[config.mk]
export PLATFORM = ihp-sg13g2
export DESIGN_NAME = addsub_multicycle_flat
export DESIGN_NICKNAME = d
export VERILOG_FILES = /design/src/rtl/addsub_multicycle_if.sv /design/src/rtl/addsub_multicycle.sv /design/src/flat_wrapper.sv
export SDC_FILE = /design/constraint.sdc
export NUM_CORES = 1
export LEC_CHECK = 0
export ABC_AREA = 1
export ABC_CLOCK_PERIOD_IN_PS = 2110
export BUFFER_PORTS_ARGS = -buffer_cell sg13g2_buf_1
export CAP_MARGIN = 30
export CORE_MARGIN = 18
export CORE_UTILIZATION = 55
export CTS_BUF_LIST = sg13g2_buf_16
export DETAILED_ROUTE_END_ITERATION = 7
export GPL_TIMING_DRIVEN = 0
export PLACE_DENSITY_LB_ADDON = 0.05
export SYNTH_ARGS = -nofsm -noshare
export SYNTH_HDL_FRONTEND = slang
export SYNTH_SLANG_ARGS = --single-unit
[constraint.sdc]
create_clock -name clk_i -period 2.11 [get_ports clk_i]
set_input_delay 0.422 -clock clk_i [delete_from_list [all_inputs] [get_ports clk_i]]
set_output_delay 0.422 -clock clk_i [all_outputs]
set_load 0.02 [all_outputs]
[src/rtl/addsub_multicycle_if.sv]
// Request/response bundle for addsub_multicycle.
//   master : request source and result consumer (drives valid_i, op_i, M_i, N_i, ready_i)
//   slave  : the add/sub engine (drives ready_o, valid_o, result_o, overflow_o, zero_o)
// result_o[WIDTH] is carry-out for add, borrow for subtract.
interface addsub_multicycle_if #(
  parameter int WIDTH = 16
);
  logic             valid_i;
  logic             ready_o;
  logic             op_i;
  logic [WIDTH-1:0] M_i;
  logic [WIDTH-1:0] N_i;
  logic             valid_o;
  logic             ready_i;
  logic [WIDTH:0]   result_o;
  logic             overflow_o;
  logic             zero_o;

  modport master (
    output valid_i, op_i, M_i, N_i, ready_i,
    input  ready_o, valid_o, result_o, overflow_o, zero_o
  );

  modport slave (
    input  valid_i, op_i, M_i, N_i, ready_i,
    output ready_o, valid_o, result_o, overflow_o, zero_o
  );
endinterface

[src/rtl/addsub_multicycle.sv]
// Multi-cycle ripple adder/subtractor: processes CHUNK bits per clock,
// WIDTH/CHUNK cycles per operation, valid/ready handshake on both sides.
//   clk_i  : rising-edge clock
//   rst_ni : synchronous active-low reset
//   bus    : addsub_multicycle_if.slave (request in, result out)
module addsub_multicycle #(
  parameter int WIDTH = 16,
  parameter int CHUNK = 4
) (
  input  logic                clk_i,
  input  logic                rst_ni,
  addsub_multicycle_if.slave  bus
);
  localparam int NCHUNK = WIDTH / CHUNK;
  localparam int IW     = (NCHUNK > 1) ? $clog2(NCHUNK) : 1;

  if (CHUNK < 1 || CHUNK > WIDTH || (WIDTH % CHUNK) != 0) begin : g_bad_param
    $error("addsub_multicycle: WIDTH must be a positive multiple of CHUNK");
  end

  typedef enum logic [1:0] {IDLE, CALC, DONE} state_t;

  state_t           state_q;
  logic [WIDTH-1:0] m_q;
  logic [WIDTH-1:0] n_q;     // already inverted for subtract
  logic [WIDTH-1:0] acc_q;   // working sum, chunks fill in LSB first
  logic [WIDTH-1:0] res_q;   // last completed result, only updated on completion
  logic [IW-1:0]    idx_q;
  logic             op_q;
  logic             carry_q;
  logic             cout_q;
  logic             ovf_q;
  logic             zero_q;

  logic [CHUNK-1:0] a_c;
  logic [CHUNK-1:0] b_c;
  logic [CHUNK:0]   sum_c;
  logic             msb_cin;
  logic             last_c;
  logic [WIDTH-1:0] acc_next;
  int               base;

  always_comb begin
    base     = int'(idx_q) * CHUNK;
    a_c      = m_q[base +: CHUNK];
    b_c      = n_q[base +: CHUNK];
    sum_c    = {1'b0, a_c} + {1'b0, b_c} + {{CHUNK{1'b0}}, carry_q};
    // carry into the chunk MSB recovered from the MSB sum bit
    msb_cin  = a_c[CHUNK-1] ^ b_c[CHUNK-1] ^ sum_c[CHUNK-1];
    last_c   = (idx_q == IW'(NCHUNK - 1));
    acc_next = acc_q;
    acc_next[base +: CHUNK] = sum_c[CHUNK-1:0];
  end

  always_ff @(posedge clk_i) begin
    if (!rst_ni) begin
      state_q <= IDLE;
      m_q     <= '0;
      n_q     <= '0;
      acc_q   <= '0;
      res_q   <= '0;
      idx_q   <= '0;
      op_q    <= 1'b0;
      carry_q <= 1'b0;
      cout_q  <= 1'b0;
      ovf_q   <= 1'b0;
      zero_q  <= 1'b0;
    end else begin
      case (state_q)
        IDLE: if (bus.valid_i) begin
          m_q     <= bus.M_i;
          n_q     <= bus.op_i ? ~bus.N_i : bus.N_i;
          op_q    <= bus.op_i;
          carry_q <= bus.op_i;  // +1 completes the two's-complement negate
          idx_q   <= '0;
          state_q <= CALC;
        end
        CALC: begin
          acc_q   <= acc_next;
          carry_q <= sum_c[CHUNK];
          idx_q   <= idx_q + 1'b1;
          if (last_c) begin
            state_q <= DONE;
            idx_q   <= '0;
            res_q   <= acc_next;
            cout_q  <= sum_c[CHUNK] ^ op_q;  // subtract: borrow = !carry
            ovf_q   <= msb_cin ^ sum_c[CHUNK];
            zero_q  <= (acc_next == '0);
          end
        end
        DONE: if (bus.ready_i) state_q <= IDLE;
        default: state_q <= IDLE;
      endcase
    end
  end

  assign bus.ready_o    = (state_q == IDLE) && rst_ni;
  assign bus.valid_o    = (state_q == DONE);
  assign bus.result_o   = {cout_q, res_q};
  assign bus.overflow_o = ovf_q;
  assign bus.zero_o     = zero_q;
endmodule

[src/flat_wrapper.sv]
// flat-port wrapper written by rule: the top's interface ports become plain ports
module addsub_multicycle_flat 
#(
  parameter int WIDTH = 16,
  parameter int CHUNK = 4
)
  (clk_i, rst_ni, bus_valid_i, bus_op_i, bus_M_i, bus_N_i, bus_ready_i, bus_ready_o, bus_valid_o, bus_result_o, bus_overflow_o, bus_zero_o);
  addsub_multicycle_if #(.WIDTH(WIDTH)) bus_i ();
  input  logic clk_i;
  input  logic rst_ni;
  input wire logic [$bits(bus_i.valid_i)-1:0] bus_valid_i;
  input wire logic [$bits(bus_i.op_i)-1:0] bus_op_i;
  input wire logic [$bits(bus_i.M_i)-1:0] bus_M_i;
  input wire logic [$bits(bus_i.N_i)-1:0] bus_N_i;
  input wire logic [$bits(bus_i.ready_i)-1:0] bus_ready_i;
  output wire logic [$bits(bus_i.ready_o)-1:0] bus_ready_o;
  output wire logic [$bits(bus_i.valid_o)-1:0] bus_valid_o;
  output wire logic [$bits(bus_i.result_o)-1:0] bus_result_o;
  output wire logic [$bits(bus_i.overflow_o)-1:0] bus_overflow_o;
  output wire logic [$bits(bus_i.zero_o)-1:0] bus_zero_o;
  assign bus_i.valid_i = bus_valid_i;
  assign bus_i.op_i = bus_op_i;
  assign bus_i.M_i = bus_M_i;
  assign bus_i.N_i = bus_N_i;
  assign bus_i.ready_i = bus_ready_i;
  assign bus_ready_o = bus_i.ready_o;
  assign bus_valid_o = bus_i.valid_o;
  assign bus_result_o = bus_i.result_o;
  assign bus_overflow_o = bus_i.overflow_o;
  assign bus_zero_o = bus_i.zero_o;
  addsub_multicycle #(.WIDTH(WIDTH), .CHUNK(CHUNK)) u_core (.clk_i(clk_i), .rst_ni(rst_ni), .bus(bus_i));
endmodule
==> summary.txt, run 1 <==
STA
  • Slew margin rel.: 90.4%
  • Final period util: 92.4%
  • Max-fanout violation count: 1
  • Min Tclk post-route: 1.95 ns
  • Clock Skew: 0.00886 ns
  • Final Max Tran Viols: 0
  • Worst Tran Pin Value: 0.241 ns
  • Hold Violations, Final: 0
  • Worst Hold Slack: 0.288 ns
  • Setup Viol. Count Final: 0
  • Fmax: 513 MHz

GRT
  • Largest net degree at the start of global routing: 17
  • Global Route Metal2 Usage: 23.4%
  • GRT overflow: 0
  • First-pass GRT wire length: 22800 um
  • Initial antenna violation count: 0
  • Top Usage Layer GRT: Metal2
  • Metal4 GRT Util: 0.0429%
  • Gr usage total: 9.50%
  • Vias in the first global route: 3559
  • Metal3 Track Usage GR: 15.5%

Final layout
  • # diodes: 0
  • Post-layout util: 73.7%
  • Share of cells above drive strength 1: 8.37%
  • Fin nets: 675
  • Area growth syn-to-layout: 31.2%

Drt
  • DRC: 0
  • Drt pass-1 iters: 4
  • Routed via count: 3452
  • Initial drt markers: 159
  • ANT nets after route: 0
  • Metal2 wire length: 7430 um
  • Avg WL per Cell: 22.5 um
  • WL Metal3: 6480 um
  • Final wirelength: 14500 um
  • Vias per inst: 5.35
  • DR WL Metal4: 593 um

Worst setup path
  • Crit end category: flip-flop
  • Flop2flop setup slack: 0.16 ns
  • Worst R2R Path Depth: 19
  • Worst Setup Path Type: flip-flop to flip-flop
  • Critical path fanouts, max: 8
  • CP max-delay cell: dfrbpq_2
  • Max incr delay on CP: 0.20 ns
  • Start of the worst register-to-register path: u_core.idx_q[0]$_SDFFE_PN0P_
  • Crit-path leading delay family: buffers and inverters
  • Worst flop-to-flop path endpoint: u_core.bus.zero_o$_SDFFE_PN0P_
  • Worst path required time: 2.19 ns
  • Setup crit start kind: flip-flop
  • Crit path DAT: 2.03 ns
  • Buf+Inv Stages, Crit Path: 7
  • Crit-path cells: buf_16 > buf_4 > inv_8 > nand2_2 > inv_2 > buf_8 > buf_4 > a21oi_2 > nand2_2 > xnor2_1 > xor2_1 > buf_8 > a21oi_2 > nand2_1 > nor2_1 > nand2_1 > nor2_1 > nand3_1 > a21oi_1

Power
  • Worst VDD drop: 5070 uV
  • Pwr dens: 448 nW/um2
  • Combinational share of power: 10.6%
  • Clock power share: 40.8%
  • Flop pwr share: 48.6%
  • Net Sw Power: 759 uW
  • Int Pwr: 3.26 mW
  • Sw Ratio: 18.9%
  • Lkg Pwr: 251 nW

Die
  • FP Rows: 29
  • Die Y: 147 um
  • I/O Pins: 58
  • Die width: 147 um
  • Die area: 21700 um2
  • Tapcell Cnt: 0
  • Initial Util: 56.2%
  • Core area: 12200 um2

Synthesis
  • Synth Warn #: 1
  • Post-Syn Instances: 448
  • Seq/Total Area, Yosys: 50.9%
  • Post-synth top cells: a21oi_1 (76), o21ai_1 (72), dfrbpq_1 (71)
  • Share of the synthesized area in the top cell type: 50.9%
  • Post-synthesis compound-gate area fraction: 22.2%
  • Post-synthesis mux area share: 0%
  • Largest family of logic cells by synthesized area: compound AO/OA/AOI/OAI gates
  • XOR/XNOR Fraction of Synth Area: 4.68%
  • Count of different cell masters after synthesis: 29
  • Mapped Area: 6830 um2
  • Mapped Avg Cell Area: 15.2 um2
  • Yosys top cell by area: dfrbpq_1
  • Synth Register Bits: 71
  • Top cells by area, synth: dfrbpq_1 (51%), a21oi_1 (10%), o21ai_1 (9.6%)
  • Simple logic cell fraction of the synthesized area: 12.9%
  • Top-count cell post-synth: a21oi_1
  • Top FF cell, synth: dfrbpq_1

Clocking
  • TritonCTS Buffers: 17
  • Reg clk slew, reported paths: 0.02 ns
  • CTS tree: done
  • Clk root buf: buf_16
  • CTS sink cnt: 71
  • CTS H-tree depth: 4
  • Longest Clk Path Bufs: 2
  • Hold_buf cts: 0
  • Worst skew pair latency: 0.21 ns

Placement
  • IO Port Bufs: 55
  • Final Wtd Congestion: 0.485
  • Post-DP HPWL: 11200 um

Hold path
  • Hold worst-path end: u_core.n_q[7]$_SDFFE_PN0P_
  • Worst min-delay path class: flip-flop to flip-flop
  • Hold Startpoint: u_core.n_q[7]$_SDFFE_PN0P_
  • Hold depth: 2

Job
  • Maxcap violations: 0

Run status
  • Violated checks: fanout limit
  • Status: finished, violations left
stage by stage:
stage                     total power, mW  cells  instance area (um2)  setup WS, ns  setup TNS, ns
final                                4.02    645                 8960         0.161              0
after global routing                 4.15    645                 8960       -0.0118        -0.0118
after CTS                            4.01    633                 8830        0.0288              0
after detailed placement             2.33    602                 7950        -0.252         -0.604
after global placement               2.31    573                 7730         0.233              0
after floorplan                      2.21    518                 7340         0.607              0
cell families after synthesis:
kind of cell	after synthesis
AO/OA/AOI/OAI	161
XOR/XNOR	22
buffers and inverters	86
flip-flops	71
other	1
AND/OR/NAND/NOR	107
cell type report:
cell class              instances  area, um2
flip-flops and latches         71       3480
fillers                       599       3200
multi-input cells             290       2730
repair buffers                101        793
clock buffers                  17        771
tie cells                      71        515
inverters                      57        327
plain buffers                  29        299
clock inverters                 9       49.0
worst min-delay path, stage by stage, from the launching register on:
cell and delay (ns):
dfrbpq_1 0.17, inv_1 0.03, a21oi_1 0.05
flip-flops by register name, indices dropped and copies added (netlist names):
| register | flops |
|---|---|
| u_core.bus.overflow_o | 1 |
| u_core.carry_q | 1 |
| u_core.bus.zero_o | 1 |
| u_core.m_q | 16 |
| u_core.n_q | 16 |
| u_core.idx_q | 2 |
| u_core.res_q | 16 |
| u_core.op_q | 1 |
| u_core.acc_q | 14 |
| u_core.cout_q | 1 |
| u_core.state_q | 2 |
power groups by stage:
stage / logic, mW / registers [mW] / clock network [mW]
6_report: 0.425 / 1.95 / 1.64
5_1_grt: 0.475 / 1.96 / 1.72
3_3_place_gp: 0.345 / 1.96 / 0
3_5_place_dp: 0.368 / 1.96 / 0
2_1_floorplan: 0.257 / 1.95 / 0
4_1_cts: 0.393 / 1.95 / 1.66
cells in the final DEF (no fill, tap or decap), types with 2 or more instances in the layout:
cell type,Yosys,final
nor3_1,2,2
a221oi_1,2,2
tiehi,1,71
a21oi_2,6,7
nor2b_1,8,8
inv_2,2,2
nand3_1,16,16
nor2_2,6,6
buf_16,1,18
xnor2_1,2,2
buf_2,1,4
o21ai_1,72,72
dfrbpq_1,71,70
xor2_1,20,20
nor2_1,20,20
nand2_2,6,7
a22oi_1,4,4
buf_1,24,117
buf_4,0,3
nand2_1,44,43
buf_8,3,5
inv_1,54,63
a21oi_1,76,75
per-layer routing:
metal	share of wire (%)	up-vias
Metal5	0.21	-
Metal4	4.1	4
Metal3	45	66
Metal2	51	1531
Metal1	-	1851
worst max path at each step:
stage                                           to  slack [ns]                          from  depth (start not counted)
floorplan           u_core.bus.zero_o$_SDFFE_PN0P_        0.61  u_core.idx_q[0]$_SDFFE_PN0P_                         16
global placement    u_core.bus.zero_o$_SDFFE_PN0P_        0.23  u_core.idx_q[0]$_SDFFE_PN0P_                         12
detailed placement  u_core.bus.zero_o$_SDFFE_PN0P_       -0.25  u_core.idx_q[0]$_SDFFE_PN0P_                         15
CTS                 u_core.bus.zero_o$_SDFFE_PN0P_        0.03  u_core.idx_q[0]$_SDFFE_PN0P_                         18
global route        u_core.bus.zero_o$_SDFFE_PN0P_       -0.01  u_core.idx_q[1]$_SDFFE_PN0P_                         18
finish              u_core.bus.zero_o$_SDFFE_PN0P_        0.16  u_core.idx_q[0]$_SDFFE_PN0P_                         19
what timing repair did:
action | 4_1_cts | 5_1_grt
endpoints found under the setup margin | 17 | 9
setup buffers | 5 | 12
resized for setup | 5 | 8
pin swaps | 5 | 8
hold endpoints to repair | 0 | 0
Power figures use the tool's default switching activity.
==> run 2, diff against run 1 <==
CORE_UTILIZATION = 57   (was 55)
==> run 2 against run 1 <==
Effect of this change:
- the run still ends with fanout limit unresolved
- design area decreased by 0.59%
- utilization is 3.5 points higher
- clock skew decreased by 0.0029 ns
- clock power about the same
- wire length up 1.9%
- critical path depth shrank 3
- final cell count down 0.47%
- register-to-register slack worse by 0.08 ns
- total power decreased by 0.31%
==> summary.txt, run 2 (synthesis gave the netlist of run 1 again) <==
STA
  • Hold Violations, Final: 0
  • Final Max Tran Viols: 0
  • Setup Viol. Count Final: 0
  • Min Tclk post-route: 2.03 ns
  • Slew margin rel.: 90.0%
  • PnR worst setup slack: 0.0819 ns
  • Clock Skew: 0.00596 ns
  • Worst Tran Pin Value: 0.251 ns
  • Worst Hold Slack: 0.283 ns
  • Final period util: 96.1%
  • Max-fanout violation count: 1
  • Fmax: 493 MHz

Worst setup path
  • Critical path fanouts, max: 8
  • Crit path DAT: 2.11 ns
  • Crit end category: flip-flop
  • Crit-path leading delay family: buffers and inverters
  • Flop2flop setup slack: 0.08 ns
  • Worst path required time: 2.19 ns
  • Start of the worst register-to-register path: u_core.idx_q[0]$_SDFFE_PN0P_
  • Worst R2R Path Depth: 16
  • Max incr delay on CP: 0.21 ns
  • Setup crit start kind: flip-flop
  • Crit-path cells: buf_16 > buf_4 > inv_8 > nor2_2 > buf_8 > buf_2 > a22oi_1 > nand3_1 > xor2_1 > o21ai_1 > buf_1 > nand3b_1 > nand2_2 > a21oi_2 > nand3_1 > a21oi_1
  • CP max-delay cell: dfrbpq_1
  • Most common cell on crit path: nand3_1
  • Worst Setup Path Type: flip-flop to flip-flop
  • Buf+Inv Stages, Crit Path: 6
  • Worst flop-to-flop path endpoint: u_core.bus.zero_o$_SDFFE_PN0P_
  • CP Depth: 16

Power
  • Total power: 4.00 mW
  • Worst VDD drop: 10400 uV
  • Int Pwr: 3.25 mW
  • Net Sw Power: 758 uW
  • Pwr dens: 450 nW/um2
  • Flop pwr share: 48.7%
  • Sw Ratio: 18.9%
  • Lkg Pwr: 225 nW
  • Combinational share of power: 10.2%
  • Clock power share: 41.0%

GRT
  • Vias in the first global route: 3601
  • GRT overflow: 0
  • Initial antenna violation count: 0
  • First-pass GRT wire length: 23300 um
  • Largest net degree at the start of global routing: 17
  • Gr usage total: 9.81%

Clocking
  • Longest Clk Path Bufs: 2
  • CTS H-tree depth: 4
  • Reg clk slew, reported paths: 0.02 ns
  • CTS tree: done
  • TritonCTS Buffers: 17
  • Worst skew pair latency: 0.21 ns
  • CTS sink cnt: 71
  • Clk root buf: buf_16

Final layout
  • Fillers: 502
  • Most frequent cells in the layout: buf_1 (115), a21oi_1 (75), o21ai_1 (72), dfrbpq_1 (71), tiehi (71)
  • Area growth syn-to-layout: 30.5%
  • # diodes: 0
  • Multi-input gate area: 2720 um2
  • Fin nets: 672
  • Register Area: 3480 um2
  • Share of cells above drive strength 1: 7.94%
  • Regs by FF count: u_core.m_q: 16 flops, u_core.n_q: 16 flops, u_core.res_q: 16 flops
  • Commonest non-fill, non-tap cell in the layout: buf_1

Drt
  • Vias per inst: 5.46
  • DRC: 0
  • Drt pass-1 iters: 4
  • Initial drt markers: 198
  • ANT nets after route: 0
  • Avg WL per Cell: 23.1 um
  • Final wirelength: 14800 um
  • Routed via count: 3505

Die
  • Die Y: 145 um
  • I/O Pins: 58
  • Die width: 145 um
  • FP Rows: 28
  • Core area: 11500 um2
  • Initial Util: 59.2%
  • Die area: 21200 um2
  • Tapcell Cnt: 0

Hold path
  • Hold worst-path end: u_core.res_q[12]$_SDFFE_PN0P_
  • Worst min-delay path class: flip-flop to flip-flop
  • Hold depth: 2
  • Hold Startpoint: u_core.res_q[12]$_SDFFE_PN0P_

Run status
  • Violated checks: fanout limit
  • Status: finished, violations left

Placement
  • Final Wtd Congestion: 0.490
  • Post-DP HPWL: 11200 um
  • IO Port Bufs: 55
  • Pre-CTS WS: -0.247 ns

Job
  • Maxcap violations: 0
[run 2: changes by cell type in the layout (fill, tap and decap cells not counted), sizes merged]
cell,before,now
buf,147,144
[run 2: cell type report]
class | instances | share of cell area [%]
Clock buffer | 17 | 8.66
Inverter | 57 | 3.67
Multi-Input combinational cell | 290 | 30.6
Clock inverter | 9 | 0.550
Sequential cell | 71 | 39.1
Buffer | 29 | 3.36
Tie cell | 71 | 5.79
Timing Repair Buffer | 98 | 8.37
[run 2: power groups by stage]
stage | clock, mW | combinational [mW] | sequential, mW
2_1_floorplan | 0 | 0.257 | 1.95
3_3_place_gp | 0 | 0.342 | 1.96
3_5_place_dp | 0 | 0.366 | 1.96
4_1_cts | 1.66 | 0.385 | 1.95
5_1_grt | 1.71 | 0.454 | 1.96
6_report | 1.64 | 0.410 | 1.95
[run 2: worst max path at each step]
| stage | start | endpoint | slack, ns |
|---|---|---|---|
| final | u_core.idx_q[0]$_SDFFE_PN0P_ | u_core.bus.zero_o$_SDFFE_PN0P_ | 0.08 |
| after CTS | u_core.idx_q[0]$_SDFFE_PN0P_ | u_core.bus.zero_o$_SDFFE_PN0P_ | 0.005 |
| after global placement | u_core.idx_q[0]$_SDFFE_PN0P_ | u_core.bus.zero_o$_SDFFE_PN0P_ | 0.24 |
| after detailed placement | u_core.idx_q[0]$_SDFFE_PN0P_ | u_core.bus.zero_o$_SDFFE_PN0P_ | -0.25 |
| after floorplan | u_core.idx_q[0]$_SDFFE_PN0P_ | u_core.bus.zero_o$_SDFFE_PN0P_ | 0.61 |
| after global routing | u_core.idx_q[0]$_SDFFE_PN0P_ | u_core.bus.zero_o$_SDFFE_PN0P_ | -0.03 |
[run 2: repair_timing]
| action | 4_1_cts | 5_1_grt |
|---|---|---|
| pin swaps | 2 | 6 |
| setup buffers | 4 | 10 |
| resized for setup | 4 | 6 |
| endpoints found under the setup margin | 16 | 10 |
| hold endpoints to repair | 0 | 0 |
| hold buffers | 0 | 0 |
[run 2: worst min-delay path, delay by kind of cell, from the launching register on]
family                 cells  cell delay [ns]
AO/OA/AOI/OAI              1             0.05
flip-flops                 1             0.17
buffers and inverters      1             0.03
[run 2: metrics by stage]
stage	instance area [um2]	util, %	setup TNS [ns]	std cells
5_1_grt	8910	77.2	-0.0344	642
3_5_place_dp	7950	68.9	-0.465	602
2_1_floorplan	7340	-	0	518
3_3_place_gp	7730	67.1	0	573
6_report	8910	77.2	0	642
4_1_cts	8810	76.4	0	632
[run 2: metal layers]
metal,wire [um],up-vias,GRT usage [%]
Metal4,710,7,0.240
Metal2,7680,1544,25.4
Metal1,-,1836,-
Metal3,6330,118,15.0
Metal5,83,-,0
==> run 3, diff against run 2 <==
ABC_AREA = not set   (was 1)
==> run 3 against run 2 <==
Effect of this change:
- the flow still finishes with violations (fanout limit)
- combinational power fell by 31%
- via count fell by 14%
- critical path depth fell by 7
- first-iteration DRC count fell by 30%
- synthesized cell count fell by 13%
- synthesized area fell by 4.7%
- sequential cell count fell by 2
- clock power barely moved
- clock skew fell by 0.0023 ns
- global-route usage fell by 0.96 points
==> summary.txt, run 3 <==
STA
  • Final period util: 88.7%
  • PnR worst setup slack: 0.239 ns
  • Slew margin rel.: 86.4%
  • Max-fanout violation count: 1
  • Hold Violations, Final: 0
  • Worst Hold Slack: 0.289 ns
  • Min Tclk post-route: 1.87 ns
  • Fmax: 534 MHz
  • Final TNS setup: 0 ns
  • Setup Viol. Count Final: 0
  • RSZ-0062 raised after global routing: false
  • Final Max Tran Viols: 0
  • Clock Skew: 0.00365 ns
  • Worst Tran Pin Value: 0.342 ns

Synthesis
  • Seq/Total Area, Yosys: 51.9%
  • Post-synth top cells: nand2_1 (70), dfrbpq_1 (69), a21oi_1 (48)
  • Share of the synthesized area in the top cell type: 51.9%
  • Yosys top cell by area: dfrbpq_1
  • Count of different cell masters after synthesis: 27
  • Top FF cell, synth: dfrbpq_1
  • Top-count cell post-synth: nand2_1
  • Synth Register Bits: 69
  • Mapped Avg Cell Area: 16.6 um2
  • Top cells by area, synth: dfrbpq_1 (52%), nand2_1 (7.8%), a21oi_1 (6.7%)
  • Mapped Area: 6510 um2
  • Synth Warn #: 1
  • Post-Syn Instances: 391

Drt
  • DRC: 0
  • Drt pass-1 iters: 4
  • Initial drt markers: 139
  • ANT nets after route: 0
  • Vias per inst: 5.37
  • Avg WL per Cell: 21.9 um
  • Routed via count: 3028
  • Final wirelength: 12300 um

Die
  • Die Y: 143 um
  • Core area: 11300 um2
  • Die area: 20400 um2
  • Die width: 143 um
  • Tapcell Cnt: 0
  • FP Rows: 28
  • I/O Pins: 58
  • Initial Util: 57.7%

Final layout
  • # diodes: 0
  • Commonest non-fill, non-tap cell in the layout: buf_1
  • Area growth syn-to-layout: 28.9%
  • Regs by FF count: u_core.m_q: 16 flops, u_core.n_q: 16 flops, u_core.res_q: 16 flops
  • Post-layout util: 74.4%
  • Share of cells above drive strength 1: 3.72%
  • Non-Filler Instances: 564
  • Most frequent cells in the layout: buf_1 (104), nand2_1 (70), dfrbpq_1 (69), tiehi (69), a21oi_1 (48)
  • Fillers: 506
  • Fin nets: 592

Hold path
  • Hold depth: 2
  • Worst min-delay path class: flip-flop to flip-flop
  • Hold worst-path end: u_core.res_q[11]$_SDFFE_PN0P_
  • Hold Startpoint: u_core.res_q[11]$_SDFFE_PN0P_

Run status
  • Violated checks: fanout limit
  • Status: finished, violations left

GRT
  • GRT overflow: 0
  • Largest net degree at the start of global routing: 17
  • Gr usage total: 8.86%
  • First-pass GRT wire length: 19900 um
  • Initial antenna violation count: 0
  • Vias in the first global route: 3156

Clocking
  • Longest Clk Path Bufs: 2
  • Post_cts resized: 0
  • Reg clk slew, reported paths: 0.02 ns
  • Hold_buf cts: 0
  • Worst skew pair latency: 0.21 ns
  • CTS sink cnt: 69
  • CTS tree: done
  • CTS H-tree depth: 4
  • Clk root buf: buf_16
  • Setup bufs post-CTS: 0
  • TritonCTS Buffers: 17

Worst setup path
  • Worst path required time: 2.18 ns
  • Crit path DAT: 1.94 ns
  • Worst flop-to-flop path endpoint: u_core.res_q[5]$_SDFFE_PN0P_
  • Critical path fanouts, max: 8
  • Worst R2R Path Depth: 9
  • Flop2flop setup slack: 0.24 ns
  • Worst Setup Path Type: flip-flop to flip-flop
  • Start of the worst register-to-register path: u_core.idx_q[1]$_SDFFE_PN0P_
  • Setup crit start kind: flip-flop
  • Crit end category: flip-flop

Job
  • Maxcap violations: 0

Power
  • Pwr dens: 452 nW/um2
  • Lkg Pwr: 231 nW
  • Worst VDD drop: 4780 uV

Placement
  • Placed instance count: 536
  • Pre-CTS WS: 0.242 ns
  • IO Port Bufs: 55
  • Final Wtd Congestion: 0.484
  • Post-DP HPWL: 9690 um
run 3: cell types whose count changed after synthesis, moves of 8 or more:
cell,delta
xnor2_1,+22
xor2_1,-20
inv_1,-47
nand2b_1,+20
mux4_1,+8
o21ai_1,-47
nor2_1,+15
a21oi_1,-28
nand2_1,+26
run 3: per-layer routing:
metal | GRT usage, % | up-vias | routed length (um)
Metal1 | - | 1638 | -
Metal2 | 23.7 | 1334 | 6890
Metal3 | 12.9 | 56 | 5060
Metal4 | 0.0921 | 0 | 376
Metal5 | 0 | - | 0
run 3: per-stage QoR:
stage          area (um2)  power [mW]
3_5_place_dp         7560        2.16
6_report             8390        3.79
2_1_floorplan        7000        2.07
3_3_place_gp         7400        2.14
5_1_grt              8390        3.90
4_1_cts              8390        3.81
run 3: worst max-delay path by stage:
stage | startpoint | endpoint | slack (ns)
after floorplan | u_core.idx_q[0]$_SDFFE_PN0P_ | u_core.bus.zero_o$_SDFFE_PN0P_ | 0.70
after global placement | u_core.idx_q[1]$_SDFFE_PN0P_ | u_core.res_q[5]$_SDFFE_PN0P_ | 0.49
after detailed placement | u_core.idx_q[1]$_SDFFE_PN0P_ | u_core.res_q[5]$_SDFFE_PN0P_ | 0.24
after CTS | u_core.idx_q[1]$_SDFFE_PN0P_ | u_core.res_q[5]$_SDFFE_PN0P_ | 0.22
after global routing | u_core.idx_q[1]$_SDFFE_PN0P_ | u_core.res_q[5]$_SDFFE_PN0P_ | 0.02
final | u_core.idx_q[1]$_SDFFE_PN0P_ | u_core.res_q[5]$_SDFFE_PN0P_ | 0.24
run 3: cell type report:
type,instances,area (um2),area share (%)
buffer,30,259,3.09
sequential,69,3380,40.3
tie,69,501,5.97
clock inverter,11,59.9,0.714
multi-input combinational,284,2820,33.6
inverter,7,38.1,0.454
timing repair buffer,77,559,6.66
clock buffer,17,771,9.19
run 3: worst max-delay path: stages (launching register included):
cell and delay [ns]:
dfrbpq_1 0.16, buf_1 0.16, buf_2 0.14, buf_1 0.19, nand3_1 0.22, nor2_1 0.34
buf_1 0.17, buf_1 0.18, nand2_1 0.09, a21oi_1 0.09
run 3: cell families after synthesis:
kind of cell           Yosys count  synth area share (%)
buffers and inverters           37                  4.57
AND/OR/NAND/NOR                170                  21.3
other                            1                 0.112
multiplexers                    10                  5.24
AO/OA/AOI/OAI                   80                  11.5
XOR/XNOR                        24                  5.35
flip-flops                      69                  51.9
run 3: power breakdown:
part / internal [mW] / switching, mW
Combinational: 0.121 / 0.160
Sequential: 1.84 / 0.0232
Clock: 1.18 / 0.468
